===== src/rtl/mem_ctrl_pkg.sv =====
// Shared types and default widths for the data-memory access controller.
package mem_ctrl_pkg;
  localparam int AW_DEF    = 9;
  localparam int DW_DEF    = 16;
  localparam int BLW_DEF   = 4;
  localparam int MEM_WORDS = 512;

  typedef enum logic [2:0] {
    IDLE  = 3'd0,
    WR    = 3'd1,
    RD    = 3'd2,
    DRAIN = 3'd3,
    FIN   = 3'd4
  } state_t;
endpackage


===== src/rtl/mem_rd_pipe.sv =====
// Valid shift register that tags each issued read address and flags its data beat
// RD_LAT cycles later; drained_o says the pipe will be empty after this edge.
module mem_rd_pipe #(
  parameter int RD_LAT = 1
) (
  input  logic clk,
  input  logic rst,
  input  logic issue_i,
  output logic beat_o,
  output logic drained_o
);
  logic [RD_LAT-1:0] vld_q, vld_d;

  always_comb begin
    vld_d    = '0;
    vld_d[0] = issue_i;
    for (int i = 1; i < RD_LAT; i++) vld_d[i] = vld_q[i-1];
  end

  always_ff @(posedge clk or posedge rst) begin
    if (rst) vld_q <= '0;
    else     vld_q <= vld_d;
  end

  assign beat_o    = vld_q[RD_LAT-1];
  assign drained_o = (vld_d == '0);
endmodule


===== src/rtl/mem_access_ctrl.sv =====
// Valid/ready single and burst access controller for the 512x16 data memory.
// Define MEM_CTRL_BOUND_CHECK_EN to reject bursts running past the last word (pulses err).
module mem_access_ctrl
  import mem_ctrl_pkg::*;
#(
  parameter int AW     = AW_DEF,
  parameter int DW     = DW_DEF,
  parameter int BLW    = BLW_DEF,
  parameter int RD_LAT = 1
) (
  input  logic           clk,
  input  logic           rst,
  input  logic           req_valid,
  output logic           req_ready,
  input  logic           req_we,
  input  logic [AW-1:0]  req_addr,
  input  logic [BLW-1:0] req_blen,
  input  logic           wr_valid,
  output logic           wr_ready,
  input  logic [DW-1:0]  wr_data,
  output logic           rd_valid,
  output logic [DW-1:0]  rd_data,
  output logic           done,
  output logic           err,
  output logic           mem_we,
  output logic [AW-1:0]  mem_addr,
  output logic [DW-1:0]  mem_din,
  input  logic [DW-1:0]  mem_dout
);
  state_t         state_q, state_d;
  logic [AW-1:0]  addr_q, addr_d;
  logic [BLW-1:0] blen_q, blen_d, cnt_q, cnt_d;
  logic           issue, last_beat, pipe_beat, pipe_drained, reject;

`ifdef MEM_CTRL_BOUND_CHECK_EN
  logic [AW:0] end_addr;
  logic        err_q;

  // Carry out of the end address means the burst would run past the top word.
  assign end_addr = {1'b0, req_addr} + (AW+1)'(req_blen);
  assign reject   = end_addr[AW];

  always_ff @(posedge clk or posedge rst) begin
    if (rst) err_q <= 1'b0;
    else     err_q <= (state_q == IDLE) && req_valid && reject;
  end
  assign err = err_q;
`else
  assign reject = 1'b0;
  assign err    = 1'b0;
`endif

  assign last_beat = (cnt_q == blen_q);

  always_comb begin
    state_d   = state_q;
    addr_d    = addr_q;
    blen_d    = blen_q;
    cnt_d     = cnt_q;
    req_ready = 1'b0;
    wr_ready  = 1'b0;
    mem_we    = 1'b0;
    mem_din   = '0;
    issue     = 1'b0;
    done      = 1'b0;
    case (state_q)
      IDLE: begin
        req_ready = 1'b1;
        if (req_valid && !reject) begin
          addr_d  = req_addr;
          blen_d  = req_blen;
          cnt_d   = '0;
          state_d = req_we ? WR : RD;
        end
      end
      WR: begin
        wr_ready = 1'b1;
        if (wr_valid) begin
          mem_we  = 1'b1;
          mem_din = wr_data;
          addr_d  = addr_q + AW'(1);
          cnt_d   = cnt_q + BLW'(1);
          if (last_beat) state_d = FIN;
        end
      end
      RD: begin
        issue  = 1'b1;
        addr_d = addr_q + AW'(1);
        cnt_d  = cnt_q + BLW'(1);
        if (last_beat) state_d = DRAIN;
      end
      DRAIN: if (pipe_drained) state_d = FIN;
      FIN: begin
        done    = 1'b1;
        state_d = IDLE;
      end
      default: state_d = IDLE;
    endcase
  end

  always_ff @(posedge clk or posedge rst) begin
    if (rst) begin
      state_q <= IDLE;
      addr_q  <= '0;
      blen_q  <= '0;
      cnt_q   <= '0;
    end else begin
      state_q <= state_d;
      addr_q  <= addr_d;
      blen_q  <= blen_d;
      cnt_q   <= cnt_d;
    end
  end

  mem_rd_pipe #(.RD_LAT(RD_LAT)) u_rd_pipe (
    .clk       (clk),
    .rst       (rst),
    .issue_i   (issue),
    .beat_o    (pipe_beat),
    .drained_o (pipe_drained)
  );

  assign mem_addr = addr_q;
  assign rd_valid = pipe_beat;
  assign rd_data  = pipe_beat ? mem_dout : '0;
endmodule


===== config.mk =====
export PLATFORM = asap7
export DESIGN_NAME = mem_access_ctrl
export DESIGN_NICKNAME = d
export VERILOG_FILES = /design/src/rtl/mem_ctrl_pkg.sv /design/src/rtl/mem_rd_pipe.sv /design/src/rtl/mem_access_ctrl.sv
export SDC_FILE = /design/constraint.sdc
export NUM_CORES = 1
export LEC_CHECK = 0
export ABC_AREA = 1
export ABC_CLOCK_PERIOD_IN_PS = 195
export CAP_MARGIN = 20
export CORE_ASPECT_RATIO = 1.5
export CORE_UTILIZATION = 57
export CORNER = BC
export DETAILED_ROUTE_END_ITERATION = 8
export DONT_BUFFER_PORTS = 1
export GPL_ROUTABILITY_DRIVEN = 0
export PLACE_DENSITY = 0.81
export SYNTH_ARGS = -nofsm -noshare
export SYNTH_HDL_FRONTEND = slang
export SYNTH_SLANG_ARGS = --single-unit

===== constraint.sdc =====
# times in ps, capacitances in fF
create_clock -name clk -period 195 [get_ports clk]
set_input_delay 29.25 -clock clk [delete_from_list [all_inputs] [get_ports clk]]
set_output_delay 29.25 -clock clk [all_outputs]
set_load 0.5 [all_outputs]

==> results of run 1 <==
[worst max path at each step]
stage	end	slack, ps	startpoint	depth (start not counted)
2_1_floorplan	mem_din[0]	4	state_q[1]$_DFFE_PP0P_	4
3_3_place_gp	mem_addr[3]$_DFFE_PP0P_	13	state_q[2]$_DFFE_PP0P_	7
3_5_place_dp	state_q[1]$_DFFE_PP0P_	9	state_q[0]$_DFFE_PP0P_	7
4_1_cts	req_ready	3	state_q[2]$_DFFE_PP0P_	4
5_1_grt	mem_din[7]	-0.2	state_q[0]$_DFFE_PP0P_	4
6_report	mem_din[12]	4	state_q[0]$_DFFE_PP0P_	4
[what timing repair did]
action,in CTS,in global routing
setup buffers,3,4
gates resized for setup,2,0
gates cloned,1,0
hold buffers,7,0
setup endpoints to repair,17,11
endpoints found under the hold margin,7,0
pin swaps,2,2
[cells in the mapped netlist (all sizes together)]
library cell  count
AO21              9
AOI22             1
BUF               6
NAND2            19
TIEHI             1
INV              23
AOI21            15
XNOR2             6
DFFASRHQN        21
OAI21            17
AND3              5
XOR2              6
TIELO             1
AND2             35
NOR3              2
NOR2             25
NAND3             5
[sequential cells by signal (all words and copies together), names as in the netlist]
| signal | flops |
|---|---|
| blen_q | 4 |
| cnt_q | 4 |
| u_rd_pipe.beat_o | 1 |
| state_q | 3 |
| mem_addr | 9 |
[cell type report]
class	count	area (µm²)	area share
Sequential cell	21	7.96	0.269
Tap cell	58	1.69	0.0571
Clock buffer	4	0.452	0.0153
Inverter	23	1.06	0.0359
Timing Repair Buffer	21	1.79	0.0606
Multi-Input combinational cell	146	15.7	0.530
Tie cell	22	0.962	0.0325
[logic make-up after synthesis]
family                 Yosys count
AND/OR/NAND/NOR                 91
AO/OA/AOI/OAI                   42
buffers and inverters           29
flip-flops                      21
XOR/XNOR                        12
other                            2
[per-layer routing]
| metal | routed length (µm) | vias to the layer above | global-route usage | share of wire |
|---|---|---|---|---|
| M1 | - | 672 | - | - |
| M3 | 239 | 133 | 0.171 | 0.49 |
| M2 | 143 | 923 | 0.149 | 0.29 |
| M7 | 0 | - | 0 | 0 |
| M6 | 0 | 0 | 0 | 0 |
| M5 | 27 | 0 | 0.0301 | 0.055 |
| M4 | 78 | 28 | 0.0466 | 0.16 |
[power groups by stage]
stage | clock (mW) | sequential, mW | combinational, mW
2_1_floorplan | 0 | 0.333 | 0.786
3_3_place_gp | 0 | 0.345 | 0.854
3_5_place_dp | 0 | 0.347 | 0.862
4_1_cts | 0.108 | 0.336 | 0.899
5_1_grt | 0.112 | 0.341 | 0.968
6_report | 0.107 | 0.335 | 0.926
[worst register-to-register path, stage by stage (launching register included)]
cell and delay [ps]:
DFFASRHQNx1 55, BUFx3 22, NAND2x1 12, NOR2x1 20
NOR2x2 22, AOI21x1 25, OAI21x1 11, NAND2x1 9
[through the flow]
stage / util / cell area, µm² / hold WS (ps) / power, mW
3_5_place_dp: 0.663 / 27.8 / 32.6 / 1.21
5_1_grt: 0.707 / 29.6 / 0.188 / 1.42
6_report: 0.707 / 29.6 / 0.872 / 1.37
2_1_floorplan: - / 26.0 / 32.2 / 1.12
3_3_place_gp: 0.663 / 27.8 / 32.3 / 1.20
4_1_cts: 0.699 / 29.3 / 0.292 / 1.34
==> out/metrics.cfg, run 1 <==
[worst_setup_path]
slowest_delay_ps=52
critPathRequiredTime_ps=166
rr_startpoint=state_q[2]$_DFFE_PP0P_
r2r_cells=7
cp-end-kind=primary output
startpoint_type=register
crit_family=simple AND/OR/NAND/NOR gates
worstPathCellList=INVx3 -> NAND3x2 -> NOR2x1 -> AND2x2
crit_buf_inv=1
r2r_end=state_q[1]$_DFFE_PP0P_
critPathArrivalTime_ps=162
crit_fanout=7
r2r_slack_ps=7
cp_slowest_cell=DFFASRHQNx1
critical_path_class=reg2out

[clock_tree]
cts-root-buf=BUFx2
clock_latency_ps=36
path_clk_slew_ps=27
htree_levels=1
cts_buffers=3
numClockSinks=21
cts_tree=done
clock_path_buffers=2

[yosys]
synthAdderAreaFrac=0
synth_area_um2=25.1
yosysWarnings=1
avgSynthCellArea_um2=0.127
synth_xor_area_frac=0.0767
synthCells=197
synth_comb_area_leader=simple AND/OR/NAND/NOR gates
seq_area_frac_synth=0.317
synth_top_area_frac=0.317
synth_compound_area_frac=0.186
synth_area_leaders=DFFASRHQNx1, AND2x2, NOR2x1
synthDistinctLibCells=22
synthSimpleGateAreaFrac=0.351
yosysTopAreaCell=DFFASRHQNx1
ys_ff_latch=21

[routing]
dr.pass1.iters=2
wl_per_cell_um=1.65
ant_nets=0
vias_per_cell=5.95
dr.first_iter.drc_count=37
wl_um=488
vias=1756
drc=0

[placed_design]
dp_slack_ps=9.41
dp.cells=276
io_buffers=0
place_hpwl_um=413

[worst_hold_path]
min_delay_path_depth=3
holdPathEnd=mem_addr[7]$_DFFE_PP0P_
min_from=req_addr[7]
hold_path_class=in2reg

[sta]
relSlewSlack=0.590
setup_viol=0
setup_ws_ps=4.20
clock_skew_ps=3.40
fin_crit_sh=0.978
tightest_slew_ps=131
hold_violations=0
max_freq_mhz=5240
post-route-min-period_ps=191
finalMaxSlewViolations=0
rsz0062_at_grt=yes
fin_tns_setup_ps=0

[die]
std_cell_rows=29
fp.dieH_um=10.1
die_w_um=7.42
initial_core_util=0.600
coreArea_um2=41.9
top_level_ports=97
dieArea_um2=75.1

[power_and_ir_drop]
netSwitchingFraction=0.482
power.density_nw_per_um2=46200
pwr-share-seq=0.245
comb_power_share=0.677
ir_drop_v=0.0170
power_frac_clock=0.078
internal-power_uw=710
switching_power_uw=659
leakage_nw=15.5

[final_layout]
diodes=0
fin_nets=288
final_common_cell=AND2x2
layout.cells.non_filler=295
area_growth_pct=17.9
drive_above_1_share=0.350
num-fill-cells=246
final_cell_mix=AND2x2, NOR2x1, DFFASRHQNx1, TIEHIx1, INVx1

[job]
cap_violations=0

[global_route]
grt_max_degree=22
grtUsageTotal=0.0813
grt_pass1_wl_um=789
grt_overflow=0
grt_pass1_vias=1728

[outcome]
status=completed

Power figures use the tool's default switching activity.
==> run 2: changes to the inputs <==
--- a/config.mk
+++ b/config.mk
@@ -7,12 +7,12 @@
 export LEC_CHECK = 0
 export ABC_AREA = 1
 export ABC_CLOCK_PERIOD_IN_PS = 195
+export BUFFER_PORTS_ARGS = -buffer_cell BUFx2_ASAP7_75t_R
 export CAP_MARGIN = 20
 export CORE_ASPECT_RATIO = 1.5
-export CORE_UTILIZATION = 57
+export CORE_UTILIZATION = 43
 export CORNER = BC
 export DETAILED_ROUTE_END_ITERATION = 8
-export DONT_BUFFER_PORTS = 1
 export GPL_ROUTABILITY_DRIVEN = 0
 export PLACE_DENSITY = 0.81
 export SYNTH_ARGS = -nofsm -noshare
==> out/metrics.cfg, run 2 (same netlist as run 1, synthesis figures left out) <==
[outcome]
status=finished with violations
failed_checks=negative setup slack

[final_layout]
num-fill-cells=298
area_growth_pct=51.9
diodes=0
multi_input_area_um2=16.2
final_common_cell=BUFx2
drive_above_1_share=0.543
final_core_util=0.669
fin_nets=386
fin_area_um2=38.1
final_cell_mix=BUFx2, AND2x2, BUFx3
largest_reg_flops=9
seq_area_um2=7.96

[routing]
dr.first_iter.drc_count=36
wl_per_cell_um=1.52
route.top_layer_used=M5
route.m4.wl_um=90
dr.pass1.iters=2
drc=0
vias_per_cell=5.29
m3_length_um=303
ant_nets=0
m2_length_um=202
vias=2132
wl_um=612

[die]
dieArea_um2=93.6
std_cell_rows=34
initial_core_util=0.440
coreArea_um2=57.0
die_w_um=8.24
top_level_ports=97
fp.dieH_um=11.4

[global_route]
grt_overflow=0
grt_pass1_wl_um=930
grtUsageTotal=0.0783
grt_pass1_vias=2051
grt_max_degree=22

[placed_design]
io_buffers=95
place_hpwl_um=488
dpl-instance-area_um2=34.9

[worst_setup_path]
crit_fanout=9
r2r_cells=9
startpoint_type=register
critPathRequiredTime_ps=166
cp-end-kind=primary output
critical_path_class=reg2out
critPathArrivalTime_ps=170

[sta]
post-route-min-period_ps=200
finalMaxSlewViolations=0
relSlewSlack=0.577
setup_viol=16
tightest_slew_ps=135
fin_crit_sh=1.02
hold_violations=0
fin_tns_setup_ps=-59.5
setup_ws_ps=-4.59
clock_skew_ps=3.09
rsz0062_at_grt=yes
max_freq_mhz=5010
timing.hold.ws_ps=4.62

[power_and_ir_drop]
leakage_nw=22.2
finalPower_mw=1.57
ir_drop_v=0.00877
power.density_nw_per_um2=41300

[clock_tree]
cts-root-buf=BUFx2
cts_buffers=3
cts_tree=done
clock_path_buffers=2
clock_latency_ps=35
numClockSinks=21
path_clk_slew_ps=26
htree_levels=1

[worst_hold_path]
hold_path_class=in2reg
min_delay_path_depth=2

[job]
cap_violations=0

-- run 2: final timing paths --
kind	start	to	slack (ps)
max	state_q[0]$_DFFE_PP0P_	mem_din[9]	-5
min	req_blen[1]	blen_q[1]$_DFFE_PP0P_	5
max reg2reg	state_q[0]$_DFFE_PP0P_	mem_addr[8]$_DFFE_PP0P_	4
min reg2reg	blen_q[1]$_DFFE_PP0P_	blen_q[1]$_DFFE_PP0P_	55
max in group asynchronous	rst	mem_addr[8]$_DFFE_PP0P_	149
min in group asynchronous	rst	blen_q[3]$_DFFE_PP0P_	20
-- run 2: area by class of cell --
type,count,share of cell area
inverter,23,0.0283
timing repair buffer,119,0.254
tap,68,0.0520
sequential,21,0.209
multi-input combinational,146,0.424
clock buffer,4,0.00765
tie,22,0.0252
-- run 2: power by group --
group | total [mW] | internal (mW) | switching, mW
clock | 0.0766 | 0.0275 | 0.0491
combinational | 1.16 | 0.574 | 0.587
sequential | 0.337 | 0.253 | 0.0843
total | 1.57 | 0.854 | 0.720
-- run 2: worst max-delay path: stages (launching register included) --
cell and delay, ps:
DFFASRHQNx1 52, INVx3 10, NAND3x2 15, NOR2x2 12, BUFx6f 17, AND2x2 15, BUFx2 13
-- run 2: routing by layer --
layer	vias up	track usage
M7	-	0
M6	0	0
M5	0	0.0192
M4	20	0.0312
M3	132	0.176
M2	1112	0.152
M1	868	-
-- run 2: per-stage QoR --
stage               instances  setup slack [ps]
floorplan                 217              3.61
global placement          380              13.1
detailed placement        380              9.11
CTS                       393             -4.74
global route              403             -10.4
finish                    403             -4.59
-- run 2: timing repair --
action,CTS,global route
endpoints found under the setup margin,19,32
hold buffers,0,0
gates resized for setup,23,8
setup buffers,9,10
pin swaps,9,7
gates cloned,1,1
==> run 3: changes to the inputs <==
==> constraint.sdc (replaced) <==
# times in ps, capacitances in fF
create_clock -name clk -period 195 [get_ports clk]
set_input_delay 48.75 -clock clk [delete_from_list [all_inputs] [get_ports clk]]
set_output_delay 48.75 -clock clk [all_outputs]
set_load 2 [all_outputs]
==> out/metrics.cfg, run 3 (same netlist as run 1, synthesis figures left out) <==
[final_layout]
drive_above_1_share=0.569
num-fill-cells=316
final_cell_mix=BUFx2, BUFx3, AND2x2
area_growth_pct=55.3
fin_nets=394
diodes=0
final_common_cell=BUFx2
seq_area_um2=7.96
fin_area_um2=39.0
largest_reg_flops=9
multi_input_area_um2=16.4

[worst_setup_path]
startpoint_type=register
critPathArrivalTime_ps=175
critPathRequiredTime_ps=146
critical_path_class=reg2out
slowest_delay_ps=53
worstPathCellList=INVx3 -> NAND3x2 -> NOR2x2 -> AND2x2 -> BUFx3
cp_slowest_cell=DFFASRHQNx1
crit_fanout=8
cp-end-kind=primary output

[sta]
post-route-min-period_ps=224
clock_skew_ps=3.31
finalMaxSlewViolations=0
hold_violations=0
timing.hold.ws_ps=21.8
setup_viol=26
fin_crit_sh=1.15
rsz0062_at_grt=yes
max_freq_mhz=4470
tightest_slew_ps=131
relSlewSlack=0.589
setup_ws_ps=-28.7

[routing]
vias=2214
ant_nets=0
wl_um=609
dr.pass1.iters=2
wl_per_cell_um=1.48
vias_per_cell=5.39
drc=0
dr.first_iter.drc_count=37

[die]
fp.dieH_um=11.4
initial_core_util=0.440
dieArea_um2=93.6
coreArea_um2=57.0
top_level_ports=97
die_w_um=8.24
std_cell_rows=34

[job]
cap_violations=0

[global_route]
grt_pass1_wl_um=900
grt_pass1_vias=2151
grtUsageTotal=0.0743
grt_overflow=0
grt_max_degree=22

[placed_design]
io_buffers=95
place_hpwl_um=477
dpl-instance-area_um2=35.6

[clock_tree]
cts_tree=done
htree_levels=1
path_clk_slew_ps=29
cts_buffers=3
cts-root-buf=BUFx2
clock_latency_ps=36
clock_path_buffers=2
numClockSinks=21
ctsHoldBuffers=0

[worst_hold_path]
hold_path_class=in2reg

[outcome]
status=finished with violations
failed_checks=negative setup slack

[power_and_ir_drop]
ir_drop_v=0.00768
leakage_nw=22.9
power.density_nw_per_um2=43400

## run 3: cell type report
| type | count | share of cell area |
|---|---|---|
| Multi-Input combinational cell | 148 | 0.421 |
| Timing Repair Buffer | 125 | 0.263 |
| Sequential cell | 21 | 0.204 |
| Tap cell | 68 | 0.0509 |
| Inverter | 23 | 0.0284 |
| Tie cell | 22 | 0.0247 |
| Clock buffer | 3 | 0.00561 |
| Clock inverter | 1 | 0.00224 |
## run 3: critical path, delay by kind of cell (launching register included)
family	cells	cell delay [ps]
and+or+nand+nor	3	59
DFF	1	53
buffers and inverters	2	24
## run 3: repair_timing
action	in CTS	in global routing
endpoints found under the setup margin	36	28
resized for setup	30	12
gates cloned	2	2
setup buffers	9	11
pin swaps	21	9
## run 3: worst paths after layout
path / endpoint / cells past startpoint / slack, ps / startpoint
max: mem_din[11] / 5 / -29 / state_q[0]$_DFFE_PP0P_
min: blen_q[0]$_DFFE_PP0P_ / 2 / 22 / req_blen[0]
max reg2reg: mem_addr[1]$_DFFE_PP0P_ / 12 / -9 / state_q[2]$_DFFE_PP0P_
min reg2reg: blen_q[3]$_DFFE_PP0P_ / 2 / 55 / blen_q[3]$_DFFE_PP0P_
max in group asynchronous: state_q[1]$_DFFE_PP0P_ / 2 / 132 / rst
min in group asynchronous: mem_addr[1]$_DFFE_PP0P_ / 2 / 39 / rst
## run 3: power breakdown
group | leakage, nW | internal (mW) | switching [mW]
Combinational | 20.3 | 0.603 | 0.672
Sequential | 2.33 | 0.253 | 0.0815
Clock | 0.196 | 0.0246 | 0.0561
## run 3: through the flow
stage,util,power (mW),TNS (ps),cells,setup slack [ps]
after floorplan,-,1.18,-1.85,217,-0.205
after global placement,0.624,1.40,0,385,8.80
after detailed placement,0.624,1.41,0,385,6.43
after CTS,0.657,1.57,-423,399,-27.3
after global routing,0.684,1.75,-660,411,-34.5
final,0.684,1.69,-476,411,-28.7
## run 3: per-layer routing
layer	wire length (µm)	global-route usage	share of wire	vias to the layer above
M7	0	0	0	-
M6	0	0	0	0
M5	45	0.0313	0.074	0
M4	62	0.0227	0.10	52
M3	313	0.170	0.51	139
M2	188	0.135	0.31	1138
M1	-	-	-	885
